===== src/rtl/timer_pkg.sv =====
// rtl/timer_pkg.sv - shared types and constants for the BCD countdown timer
package timer_pkg;

  typedef enum logic [1:0] {
    ST_IDLE,
    ST_RUN,
    ST_PAUSE,
    ST_ALARM
  } state_t;

  typedef logic [3:0] bcd_t;

  localparam bcd_t BCD_MAX = 4'd9;
  localparam int   KEY_W   = 10;

endpackage


===== src/rtl/bcd_key_encoder.sv =====
// rtl/bcd_key_encoder.sv - one-hot decimal key to BCD digit with single-key valid
module bcd_key_encoder
  import timer_pkg::*;
(
  input  logic [KEY_W-1:0] d,
  output bcd_t             digit,
  output logic             valid
);

  // Digit is the index of the lowest set bit; valid only when exactly one bit is set.
  always_comb begin
    digit = '0;
    for (int i = KEY_W - 1; i >= 0; i--) begin
      if (d[i]) begin
        digit = bcd_t'(i);
      end
    end
    valid = (d != '0) && ((d & (d - {{(KEY_W-1){1'b0}}, 1'b1})) == '0);
  end

endmodule


===== src/rtl/bcd_countdown_timer.sv =====
// rtl/bcd_countdown_timer.sv - two-digit BCD countdown timer; TIMER_AUTO_CLEAR_EN enables alarm self-clear
module bcd_countdown_timer
  import timer_pkg::*;
#(
  parameter int TICK_DIV  = 1,
  parameter int ALARM_LEN = 16
) (
  input  logic             clk,
  input  logic             reset,
  input  logic [KEY_W-1:0] d,
  input  logic             start,
  input  logic             stop,
  output bcd_t             high,
  output bcd_t             low,
  output logic             alarm
);

  localparam logic [15:0] TICK_LAST = 16'(TICK_DIV - 1);

  if (TICK_DIV < 1 || TICK_DIV > 65535 || ALARM_LEN < 1 || ALARM_LEN > 65536) begin : g_param_check
    $error("bcd_countdown_timer: TICK_DIV or ALARM_LEN out of range");
  end

  state_t           state_q, state_d;
  bcd_t             high_d, low_d;
  logic             alarm_d;
  logic [15:0]      presc_q, presc_d;
  logic [KEY_W-1:0] d_q, d_qq;
  logic             stop_q;
  logic             stop_rise;
  logic             nonzero;
  logic             key_press;
  bcd_t             key_digit;
  logic             key_valid;

`ifdef TIMER_AUTO_CLEAR_EN
  localparam logic [15:0] ALARM_LOAD = 16'(ALARM_LEN - 1);
  logic [15:0] alarm_cnt_q, alarm_cnt_d;
`endif

  // Keys are registered first, so a press is judged on the registered key
  // against the one before it; this gives the one-cycle key-to-digit latency.
  bcd_key_encoder u_key_enc (
    .d     (d_q),
    .digit (key_digit),
    .valid (key_valid)
  );

  assign key_press = key_valid && (d_qq == '0);
  assign stop_rise = stop && !stop_q;
  assign nonzero   = (high != '0) || (low != '0);

  // Next-state and datapath decisions; stop takes priority over start everywhere.
  always_comb begin
    state_d = state_q;
    high_d  = high;
    low_d   = low;
    alarm_d = alarm;
    presc_d = presc_q;
`ifdef TIMER_AUTO_CLEAR_EN
    alarm_cnt_d = alarm_cnt_q;
`endif
    case (state_q)
      ST_IDLE: begin
        if (stop) begin
          high_d = '0;
          low_d  = '0;
        end else if (start && nonzero) begin
          state_d = ST_RUN;
          presc_d = '0;
        end else if (key_press) begin
          high_d = low;
          low_d  = key_digit;
        end
      end
      ST_RUN: begin
        if (stop) begin
          state_d = ST_PAUSE;
        end else if (presc_q != TICK_LAST) begin
          presc_d = presc_q + 16'd1;
        end else begin
          presc_d = '0;
          if (nonzero) begin
            if (low == '0) begin
              low_d  = BCD_MAX;
              high_d = high - 4'd1;
            end else begin
              low_d = low - 4'd1;
            end
            if (high == '0 && low == 4'd1) begin
              state_d = ST_ALARM;
              alarm_d = 1'b1;
`ifdef TIMER_AUTO_CLEAR_EN
              alarm_cnt_d = ALARM_LOAD;
`endif
            end
          end
        end
      end
      ST_PAUSE: begin
        if (stop) begin
          if (stop_rise) begin
            state_d = ST_IDLE;
          end
        end else if (start) begin
          state_d = ST_RUN;
        end
      end
      ST_ALARM: begin
        if (stop_rise) begin
          state_d = ST_IDLE;
          alarm_d = 1'b0;
        end
`ifdef TIMER_AUTO_CLEAR_EN
        else if (alarm_cnt_q == '0) begin
          state_d = ST_IDLE;
          alarm_d = 1'b0;
        end else begin
          alarm_cnt_d = alarm_cnt_q - 16'd1;
        end
`else
        // alarm holds until an operator stop.
`endif
      end
      default: begin
        state_d = ST_IDLE;
      end
    endcase
  end

  // State, digits, prescaler and input history registers.
  always_ff @(posedge clk or negedge reset) begin
    if (!reset) begin
      state_q <= ST_IDLE;
      high    <= '0;
      low     <= '0;
      alarm   <= 1'b0;
      presc_q <= '0;
      d_q     <= '0;
      d_qq    <= '0;
      stop_q  <= 1'b0;
    end else begin
      state_q <= state_d;
      high    <= high_d;
      low     <= low_d;
      alarm   <= alarm_d;
      presc_q <= presc_d;
      d_q     <= d;
      d_qq    <= d_q;
      stop_q  <= stop;
    end
  end

`ifdef TIMER_AUTO_CLEAR_EN
  // Alarm duration down-counter, loaded when the count reaches 00.
  always_ff @(posedge clk or negedge reset) begin
    if (!reset) begin
      alarm_cnt_q <= '0;
    end else begin
      alarm_cnt_q <= alarm_cnt_d;
    end
  end
`endif

endmodule


===== config.mk =====
export PLATFORM = ihp-sg13g2
export DESIGN_NAME = bcd_countdown_timer
export DESIGN_NICKNAME = d
export VERILOG_FILES = /design/src/rtl/timer_pkg.sv /design/src/rtl/bcd_key_encoder.sv /design/src/rtl/bcd_countdown_timer.sv
export SDC_FILE = /design/constraint.sdc
export NUM_CORES = 1
export LEC_CHECK = 0
export BUFFER_PORTS_ARGS = -buffer_cell sg13g2_buf_2
export CAP_MARGIN = 10
export CORE_UTILIZATION = 43
export CTS_CLUSTER_DIAMETER = 200
export CTS_CLUSTER_SIZE = 8
export DETAILED_ROUTE_END_ITERATION = 8
export PLACE_DENSITY = 0.68
export SLEW_MARGIN = 25
export SYNTH_ARGS = -nofsm -noshare
export SYNTH_HDL_FRONTEND = slang
export SYNTH_HIERARCHICAL = 1
export SYNTH_SLANG_ARGS = --single-unit

===== constraint.sdc =====
create_clock -name clk -period 3.7 [get_ports clk]
set_clock_uncertainty 0.15 [all_clocks]
set_input_delay 0.555 -clock clk [delete_from_list [all_inputs] [get_ports clk]]
set_output_delay 0.555 -clock clk [all_outputs]
set_load 0.005 [all_outputs]

After elaboration in Yosys (flattened, before gate mapping)
Index checks and enable logic that the tools add are counted.
- add/sub/neg operators: 4
- equal/unequal tests: 18
- multiplexer cells: 47
- bitwise gates (word level): 1
- reduce and logical (&&, ||, !) cells: 23
- operator list (kind ; count):
    2-to-1 mux 4 bit ; 24
    2-to-1 mux 16 bit ; 4
    case mux 16 bit (2 select lines) ; 1
    zero test 10 bit ; 2
    2-to-1 mux 2 bit ; 9
    inequality test 3 bit, second input constant ; 6
    AND reduction 6 bit ; 3
    adder 16 x 1 -> 16 bit, second input constant ; 1
    inequality test 2 bit, second input constant ; 8
    case mux 4 bit (2 select lines) ; 2
    nonzero test 16 bit ; 1
    AND 10 bit ; 1
    nonzero test 10 bit ; 1
    subtractor 10 x 1 -> 10 bit, second input constant ; 1
    zero test 4 bit ; 2
    case mux 2 bit (4 select lines) ; 1
    nonzero test 4 bit ; 2
    subtractor 4 x 1 -> 4 bit, second input constant ; 2
    AND reduction 7 bit ; 1
    logical AND 1 bit ; 5
    2-to-1 mux 1 bit ; 5
    == test 2 bit, second input constant ; 2
    == test 4 x 1 -> 1 bit, second input constant ; 1
    AND reduction 4 bit ; 1
    other kinds (6) ; 7
- register bits: 48
- bits of input ports: 14

Longest topological paths before layout
Gate-level depths: netlist of the first run.
- word-level depth: 14
- mapped depth: 11

Cells and area by module
Netlist of the first run, hierarchy kept.
- by module, submodules not included (module ; instances ; cells each ; area an instance (sq um) ; seq. area each (sq um)):
    bcd_countdown_timer ; 1 ; 235 ; 4276.5 ; 2351.5
    bcd_key_encoder ; 1 ; 35 ; 328.4 ; 0.0

Worst setup path after synthesis of the first run
Ideal clock, no wire load.
- path kind: reg-to-reg
- start point: reg d_q[1]
- end point: reg high[3]
- library setup time: 0.119 ns
- arrival time: 1.419 ns
- setup slack: 2.012 ns
- cell stages (with the launch flop): 12
- buffers on the path: 2
- clock period less this slack: 1.688 ns
- path through: dfrbpq_1 -> nor4_2 -> nand2_2 -> mux2_1 -> a221oi_1 -> nor2b_1 -> nand4_1 -> a221oi_1 -> buf_2 -> buf_8 -> o21ai_1 -> a21o_1
- word-level cells in the longest chain between the ends: 7
- ends and longest elaborated chain (what ; RTL line ; RTL):
    start, declared ; bcd_countdown_timer.sv:28 ; logic [KEY_W-1:0] d_q, d_qq;
    start signal, assigned ; bcd_countdown_timer.sv:139 ; d_q <= '0;
    start signal, assigned ; bcd_countdown_timer.sv:148 ; d_q <= d;
    subtractor 10 x 1 -> 10 bit ; bcd_key_encoder.sv:18 ; valid = (d != '0) && ((d & (d - {{(KEY_W-1){1'b0}}, 1'b1})) == '0);
    AND 10 bit ; bcd_key_encoder.sv:18 ;
    zero test 10 bit ; bcd_key_encoder.sv:18 ;
    logical AND 1 bit * ; bcd_key_encoder.sv:18 ;
    via key_valid ; bcd_countdown_timer.sv:34 ; logic key_valid;
    logical AND 1 bit * ; bcd_countdown_timer.sv:49 ; assign key_press = key_valid && (d_qq == '0);
    inequality test 3 bit (no line) * ; n/a ;
    AND reduction 7 bit (no line) * ; n/a ;
    end signal, assigned ; bcd_countdown_timer.sv:144 ; high <= high_d;
    end, declared ; bcd_countdown_timer.sv:13 ; output bcd_t high,
Mark *: on every way through the listed nets, which the timed path passes. The rest lies on a longest branch.
A chain may end at the register's enable or synchronous reset.

Final worst setup path of the first run
- start point: reg d_q[0]
- end point: reg high[0]
The elaborated chain is that of the path after synthesis.

==> results of run 1 <==
-- power breakdown --
group | switching, uW | total (uW) | internal (uW)
combinational | 216 | 368 | 153
sequential | 68.1 | 881 | 813
clock | 105 | 194 | 89.3
-- layout make-up --
cell class / instances / share of cell area
sequential: 48 / 0.479
timing repair buffer: 40 / 0.0673
multi-input combinational: 194 / 0.409
clock buffer: 9 / 0.0266
inverter: 16 / 0.0177
-- per-layer routing --
metal | track usage | wire length, microns
Metal2 | 0.146 | 3940
Metal3 | 0.0820 | 3100
Metal4 | 0 | 148
Metal5 | 0 | 0
-- worst max path at each step --
stage,from,endpoint,slack (ps),depth (start not counted)
2_1_floorplan,d_q[1],high[3],2010,11
3_3_place_gp,d_q[1],low[0],1600,10
3_5_place_dp,d_q[1],high[0],1570,10
4_1_cts,d_q[1],high[0],1560,10
5_1_grt,d_q[1],low[0],1340,10
6_report,d_q[0],high[0],1550,10
-- logic make-up (layout without fill, tap and decap cells) --
group           count (synthesis)  count (layout)  synth area share
simple gates                  124             124             0.254
compound gates                 56              56             0.128
mux                            13              13            0.0512
buf+inv                        28              65            0.0532
xor+xnor                        1               1           0.00315
flops                          48              48             0.511
-- metrics by stage --
step,instances,setup WS [ps],total power [uW],utilization
3_3_place_gp,298,1600,1250,0.454
3_5_place_dp,298,1570,1260,0.454
4_1_cts,307,1560,1450,0.466
6_report,307,1550,1440,0.466
2_1_floorplan,270,2010,1180,-
5_1_grt,307,1340,1530,0.466
-- layout by cell type, fill, tap and decap left out, types with 3 or more instances in the layout --
cell	netlist	routed
nor2_1	30	30
o21ai_1	20	20
buf_4	2	9
dfrbpq_1	48	48
and2_1	4	4
nand2_1	17	17
mux2_1	13	13
a21oi_1	16	16
nor2b_1	16	16
a21o_1	11	11
nand4_1	3	3
buf_2	4	22
buf_1	3	18
nor4_2	4	4
nor3_1	12	12
inv_1	16	16
and3_1	4	4
nand3_1	5	5
nand2b_1	7	7
nor4_1	12	12
a221oi_1	6	6
-- worst max-delay path, stage by stage (launching register included) --
cell and delay, ps:
dfrbpq_1 220, nor4_2 190, nand2_2 90, mux2_1 130
a221oi_1 170, nor2b_1 130, nand4_1 100, a221oi_1 420
buf_1 240, a21oi_1 90, a21o_1 110
-- flip-flops by register name, indices dropped and copies added, names as in the netlist --
| signal | count |
|---|---|
| alarm | 1 |
| d_q | 10 |
| d_qq | 10 |
| high | 4 |
| low | 4 |
| presc_q | 16 |
| state_q | 2 |
| stop_q | 1 |
==> summary.md, run 1 <==
| Metric | Value |
|---|---|
| Leading area contributor after synthesis | dfrbpq_1 |
| Power Density | 294 nW/um^2 |
| Max-fanout violation count | 0 |
| First-pass GRT wire length | 12.0 mm |
| H-tree depth | 3 |
| # Taps | 0 |
| Worst Hold Depth | 0 |
| Final setup TNS | 0 ps |
| Sequential area share after synthesis | 0.511 |
| Grt ovf | 0 |
| CP required | 3670 ps |
| WS Path Type | reg -> reg |
| Yosys reg bits | 48 |
| Post-synthesis average cell area | 17.1 sq um |
| Core Area | 10,500 sq um |
| Largest net degree at the start of global routing | 9 |
| Max-Cap Viols | 0 |
| R2r endpoint | high[0] |
| Max Freq | 0.465 GHz |
| WL/cell | 23.4 microns |
| Worst hold start | d_q[7] |
| CTS sink cnt | 48 |
| Longest Clk Path Bufs | 2 |
| Vias in the first global route | 1,998 |
| RSZ-0062 raised after global routing | no |
| Synthesized cell area | 4600 sq um |
| DRC | 0 |
| Placer Congestion | 0.477 |
| Hold_ws | 84.7 ps |
| Die X | 138 microns |
| Drt first-iter violations | 132 |
| Synth cell count leaders | dfrbpq_1, nor2_1, o21ai_1 |
| P&R area growth vs syn | 6.58% |
| Initial Util | 0.437 |
| Startpoint types | register |
| R2r worst-path depth | 10 |
| Final worst-path cycle share | 0.581 |
| Critical Path Sink Type | register |
| Slew Limit Fails | 0 |
| Hold buffer count at cts | 0 |
| Synth Instances | 270 |
| Row count | 27 |
| Top-area cell type share of the netlist area | 0.511 |
| Status | finished clean |
| Post-cts resize count | 0 |
| Clk root buf | buf_4 |
| Pre-antenna DRT Iters | 4 |
| Share of layout cells above drive strength 1 | 0.124 |
| Boundary Pins | 23 |
| Crit path DAT | 2120 ps |
| Clk pin slew, worst setup/hold paths | 50 ps |
| Vias/cell | 6.41 |
| Library cells used by synthesis | 31 |
| Final ANT Viol Nets | 0 |
| Slew Limit Headroom | 0.826 |
| Synth Flop Type | dfrbpq_1 |
| Synth top area cells | dfrbpq_1, mux2_1, nor2_1 |
| Slew of the pin with the lowest slew margin | 436 ps |
| Fin. Hold Viols | 0 |
| Multi-input gate area | 2010 sq um |
| Via count | 1,969 |
| Initial antenna violation count | 0 |
| R2r startpoint | d_q[0] |
| Syn Nets | 284 |
| Ys Warns | 4 |
| Cts bufs inserted | 9 |
| Global-route usage over all layers | 0.0550 |
| Dpl cell area | 4780 sq um |
| # port buffers | 22 |
| Worst VDD drop | 2.18 mV |
| Nets | 323 |
| CTS tree | done |
| Dpl hpwl | 5.51 mm |
| Register area | 2350 sq um |
| Setup violations, final | 0 |
| Min cycle time layout | 2150 ps |
| Final Cell Area | 4910 sq um |
| Fillers | 633 |
| Die Y | 138 microns |
| Most common cell in the netlist | dfrbpq_1 |
| Worst Path Max Fanout | 8 |
| Pleak | 0.370 uW |
| Die ar. | 19,200 sq um |
| Worst skew pair latency | 230 ps |
| Final WL | 7.19 mm |
| Worst Hold End | d_qq[7] |
| Worst R2R Setup Slack | 1550 ps |
| Min-Delay Path Class | reg -> reg |
| Diodes inserted | 0 |
| Post-CTS Setup Bufs | 0 |
No activity file was read; power rests on OpenSTA's default activity.
==> run 2, diff against run 1 <==
clock period = 2.1 ns   (was 3.7 ns; I/O delays follow)
==> summary.md, run 2 (synthesized netlist as in run 1, its figures left out) <==
| Metric | Value |
|---|---|
| Status | finished clean |
| Final worst-path cycle share | 0.908 (+0.327) |
| Fillers | 619 (-2.2%) |
| CP Cell Sequence | nor4_2 -> nand2_2 -> mux2_1 -> a221oi_1 -> nor2b_1 -> nand4_1 -> a221oi_1 -> buf_1 -> and3_1 -> a21o_1 |
| Power Density | 506 nW/um^2 (+72%) |
| Share of layout cells above drive strength 1 | 0.121 (-0.00228) |
| Multi-input gate area | 2010 sq um (unchanged) |
| Longest Clk Path Bufs | 2 (unchanged) |
| Die Y | 138 microns (unchanged) |
| Vias in the first global route | 2,064 (+3.3%) |
| Via count | 1,988 (+0.96%) |
| Crit path DAT | 1870 ps (-250 ps) |
| Register area | 2350 sq um (unchanged) |
| Worst VDD drop | 7.64 mV (+250%) |
| Largest net degree at the start of global routing | 9 (unchanged) |
| Final WS setup | 194 ps (-1360 ps) |
| Nets | 337 (+4.3%) |
| Worst skew pair latency | 230 ps (about the same) |
| Most common cell after layout, fill and taps aside | dfrbpq_1 |
| Min-Delay Path Class | in -> reg |
| Cts bufs inserted | 9 (unchanged) |
| CP required | 2060 ps (-1610 ps) |
| WS Path Type | reg -> reg |
| Pleak | 0.362 uW (-2.2%) |
| Hold_ws | 28.7 ps (-56.0 ps) |
| Max-fanout violation count | 0 (unchanged) |
| # port buffers | 22 (unchanged) |
| Slew of the pin with the lowest slew margin | 336 ps (-100 ps) |
| CTS tree | done |
| # Taps | 0 (unchanged) |
| Slowest stage delay, CP | 230 ps (-190 ps) |
| Critical Path Sink Type | register |
| Min cycle time layout | 1910 ps (-243 ps) |
| Worst path slowest cell | a221oi_1 |
| Final setup TNS | 0 ps (unchanged) |
| Grt ovf | 0 (unchanged) |
| Family with the most delay on the worst path | simple AND/OR/NAND/NOR gates |
| Slew Limit Fails | 0 (unchanged) |
| Die ar. | 19,200 sq um (unchanged) |
| Post-CTS Setup Bufs | 0 (unchanged) |
| Boundary Pins | 23 (unchanged) |
| Final ANT Viol Nets | 0 (unchanged) |
| Initial antenna violation count | 0 (unchanged) |
| CP bufs+invs | 1 (unchanged) |
| Most frequent cells in the layout | dfrbpq_1, nor2_1, buf_2, buf_1, o21ai_1 |
| Clk pin slew, worst setup/hold paths | 40 ps (about the same) |
| Initial Util | 0.437 (unchanged) |
| Setup Slack @ Placement | 213 ps (-1350 ps) |
| Final WL | 7.18 mm (-0.11%) |
| H-tree depth | 3 (unchanged) |
| RSZ-0062 raised after global routing | no |
| WL/cell | 22.4 microns (-4.5%) |
| Die X | 138 microns (unchanged) |
| Pre-antenna DRT Iters | 4 (unchanged) |
| CTS sink cnt | 48 (unchanged) |
| First-pass GRT wire length | 12.0 mm (about the same) |
| Biggest regs | presc_q: 16 flops, d_q: 10 flops, d_qq: 10 flops |
| Setup violations, final | 0 (unchanged) |
| Startpoint types | register |
| Row count | 27 (unchanged) |
| P&R area growth vs syn | 10.6% |
| Drt first-iter violations | 80 (-39%) |
| Top reg by flops | presc_q |
| Max Freq | 0.525 GHz (+13%) |
| Fin. Hold Viols | 0 (unchanged) |
| Dpl hpwl | 5.42 mm (-1.6%) |
| Global-route usage over all layers | 0.0546 (-0.000367) |
| Largest register FFs | 16 (unchanged) |
| Vias/cell | 6.19 (-3.4%) |
| Diodes inserted | 0 (unchanged) |
| Most used cell, CP | a221oi_1 |
| DRC | 0 (unchanged) |
| Placer Congestion | 0.474 (-0.55%) |
| Core Area | 10,500 sq um (unchanged) |
| Worst Path Max Fanout | 6 (-2) |
| Clk root buf | buf_4 |
| Max-Cap Viols | 0 (unchanged) |
| Slew Limit Headroom | 0.866 (+0.0400) |
| Core Util, Final | 0.484 (+0.0176) |
run 2: cell types whose count changed in the layout (fill, tap and decap cells not counted), sizes merged:
| cell | before | now |
|---|---|---|
| buf | 49 | 54 |
| dlygate4sd3 | 0 | 9 |
run 2: path summary, 6_finish.rpt:
check | from | endpoint | slack [ps] | cells after the start
max in group asynchronous | reset | state_q[0] | 1090 | 3
min reg2reg | d_q[7] | d_qq[7] | 90 | 0
min | d[3] | d_q[3] | 30 | 1
max | d_q[0] | high[3] | 190 | 10
max reg2reg | d_q[0] | high[3] | 190 | 10
min in group asynchronous | reset | presc_q[10] | 160 | 1
run 2: timing repair:
action / CTS / global route
endpoints found under the setup margin: 0 / 4
hold buffers: 0 / 9
resized for setup: 0 / 1
endpoints found under the hold margin: 0 / 9
run 2: final cells by class:
cell class | count | share of cell area
inverters | 16 | 0.0171
clock buffers | 9 | 0.0257
repair buffers | 54 | 0.101
flip-flops and latches | 48 | 0.462
multi-input cells | 194 | 0.394
run 2: worst register-to-register path: cells and delay by family, from the launching register on:
kind | cells | stage delay, ps
AO/OA/AOI/OAI | 3 | 450
buffers and inverters | 1 | 190
flip-flops | 1 | 220
multiplexers | 1 | 140
AND/OR/NAND/NOR | 5 | 650
run 2: metal layers:
metal | share of wire | wire length, microns | global-route usage | up-vias
Metal3 | 0.44 | 3180 | 0.0885 | 21
Metal5 | 0 | 0 | 0 | -
Metal4 | 0.0095 | 68 | 0 | 0
Metal2 | 0.55 | 3930 | 0.136 | 875
Metal1 | - | - | - | 1092
run 2: where the power goes:
group | switching [uW] | internal (uW)
clock | 184 | 157
sequential | 121 | 1430
combinational | 388 | 296
run 2: per-stage QoR:
stage,area (sq um),cells,power (uW)
6_report,5090,321,2580
5_1_grt,5090,321,2740
4_1_cts,4940,312,2590
3_5_place_dp,4810,303,2240
3_3_place_gp,4810,303,2230
2_1_floorplan,4600,270,2080
==> run 3, diff against run 2 <==
CORE_ASPECT_RATIO = 0.8   (was not set)
==> summary.md, run 3 (synthesized netlist as in run 1, its figures left out) <==
| Metric | Value |
|---|---|
| Vias in the first global route | 2,104 (+1.9%) |
| Slew of the pin with the lowest slew margin | 340 ps (+4.11 ps) |
| R2r endpoint | low[2] |
| Power Density | 506 nW/um^2 (about the same) |
| Row count | 24 (-11%) |
| Cts bufs inserted | 9 (unchanged) |
| Slew Limit Headroom | 0.864 (-0.00164) |
| Boundary Pins | 23 (unchanged) |
| Pleak | 0.355 uW (-1.9%) |
| Min cycle time layout | 1900 ps (-6.18 ps) |
| Most common cell after layout, fill and taps aside | dfrbpq_1 |
| Largest register FFs | 16 (unchanged) |
| Multi-input gate area | 2010 sq um (unchanged) |
| CP required | 2070 ps (about the same) |
| Fillers | 623 (+0.65%) |
| # port buffers | 22 (unchanged) |
| Hold_ws | 60.3 ps (+31.7 ps) |
| Startpoint types | register |
| Worst Path Max Fanout | 7 (+1) |
| # Taps | 0 (unchanged) |
| Die ar. | 19,200 sq um (+0.24%) |
| Final Non-Filler Cells | 322 (+0.31%) |
| DRC | 0 (unchanged) |
| Largest net degree at the start of global routing | 9 (unchanged) |
| Clk root buf | buf_4 |
| Max-Cap Viols | 0 (unchanged) |
| Worst hold start | stop |
| Fin. Hold Viols | 0 (unchanged) |
| Via count | 2,068 (+4.0%) |
| Final WL | 7.34 mm (+2.2%) |
| Post-Place Cells | 303 (unchanged) |
| Max-fanout violation count | 0 (unchanged) |
| Top reg by flops | presc_q |
| Die X | 151 microns (+8.8%) |
| Pre-antenna DRT Iters | 4 (unchanged) |
| Slew Limit Fails | 0 (unchanged) |
| Status | finished clean |
| Final setup TNS | 0 ps (unchanged) |
| Share of layout cells above drive strength 1 | 0.118 (-0.00348) |
| Initial Util | 0.441 (+0.00342) |
| First-pass GRT wire length | 12.0 mm (+0.24%) |
| R2r startpoint | d_q[1] |
| Max Freq | 0.526 GHz (+0.33%) |
| Grt ovf | 0 (unchanged) |
| Tot Pwr | 2590 uW (+0.28%) |
| Critical Path Sink Type | register |
| Min-Delay Path Class | in -> reg |
| Global-route usage over all layers | 0.0549 (+0.000280) |
| Final worst-path cycle share | 0.905 (-0.00294) |
| Register area | 2350 sq um (unchanged) |
| Initial antenna violation count | 0 (unchanged) |
| Post-cts resize count | 0 (unchanged) |
| Worst setup path endpoint | low[2] |
| Dpl hpwl | 5.55 mm (+2.5%) |
| RSZ-0062 raised after global routing | no |
| Nets | 338 (+0.30%) |
| Biggest regs | presc_q: 16 flops, d_q: 10 flops, d_qq: 10 flops |
| Placer Congestion | 0.485 (+2.3%) |
| CTS sink cnt | 48 (unchanged) |
| Worst VDD drop | 6.32 mV (-17%) |
| Critical Path Source | d_q[1] |
| WS Path Type | reg -> reg |
| Worst skew pair latency | 230 ps (about the same) |
| P&R area growth vs syn | 10.9% |
| Core Area | 10,500 sq um (-0.78%) |
| CTS tree | done |
| Crit path DAT | 1870 ps (about the same) |
| Die Y | 128 microns (-7.9%) |
| Worst R2R Setup Slack | 200 ps (about the same) |
| Clk pin slew, worst setup/hold paths | 40 ps (about the same) |
| Most frequent cells in the layout | dfrbpq_1, nor2_1, buf_1, buf_2, o21ai_1 |
| Setup violations, final | 0 (unchanged) |
| Final ANT Viol Nets | 0 (unchanged) |
| Longest Clk Path Bufs | 2 (unchanged) |
| WL/cell | 22.8 microns (+1.9%) |
| Drt first-iter violations | 127 (+59%) |
| H-tree depth | 3 (unchanged) |
| Vias/cell | 6.42 (+3.7%) |
| R2r worst-path depth | 10 (unchanged) |
| Diodes inserted | 0 (unchanged) |
-- run 3: final cells by class --
| type | count | area share |
|---|---|---|
| multi-input combinational | 194 | 0.393 |
| inverter | 16 | 0.0171 |
| timing repair buffer | 55 | 0.104 |
| sequential | 48 | 0.460 |
| clock buffer | 9 | 0.0256 |
-- run 3: worst min path at each step --
stage / cells past startpoint / endpoint / slack [ps]
final: 1 / stop_q / 60
after global routing: 1 / stop_q / 40
after CTS: 1 / d_q[7] / 7
after detailed placement: 0 / d_qq[4] / 80
after global placement: 0 / d_qq[7] / 70
after floorplan: 0 / d_qq[8] / 60
-- run 3: routing by layer --
layer / track usage / routed length, microns / part of all wire / vias up
Metal1: - / - / - / 1095
Metal2: 0.119 / 3540 / 0.48 / 943
Metal3: 0.102 / 3730 / 0.51 / 27
Metal4: 0 / 56 / 0.0076 / 3
Metal5: 0 / 13 / 0.0018 / -
-- run 3: metrics by stage --
| stage | util | setup WS (ps) | instance area [sq um] |
|---|---|---|---|
| 2_1_floorplan | - | 412 | 4600 |
| 3_3_place_gp | 0.461 | 268 | 4810 |
| 3_5_place_dp | 0.461 | 239 | 4810 |
| 4_1_cts | 0.481 | 225 | 5030 |
| 5_1_grt | 0.489 | 12.0 | 5110 |
| 6_report | 0.489 | 200 | 5110 |
-- run 3: worst max-delay path, stage by stage (launching register included) --
cell	delay, ps
dfrbpq_1	220
nor4_2	190
nand2_2	90
mux2_1	140
a221oi_1	150
nor2b_1	130
nand4_1	90
a221oi_1	230
buf_1	190
and2_1	130
a21o_1	100
-- run 3: report_power, final --
group | total (uW) | internal [uW] | switching, uW
clock | 351 | 158 | 193
combinational | 684 | 289 | 395
sequential | 1550 | 1430 | 120
-- run 3: repair_timing --
action | 4_1_cts | 5_1_grt
setup buffers | 0 | 0
hold buffers | 5 | 5
endpoints found under the hold margin | 5 | 5
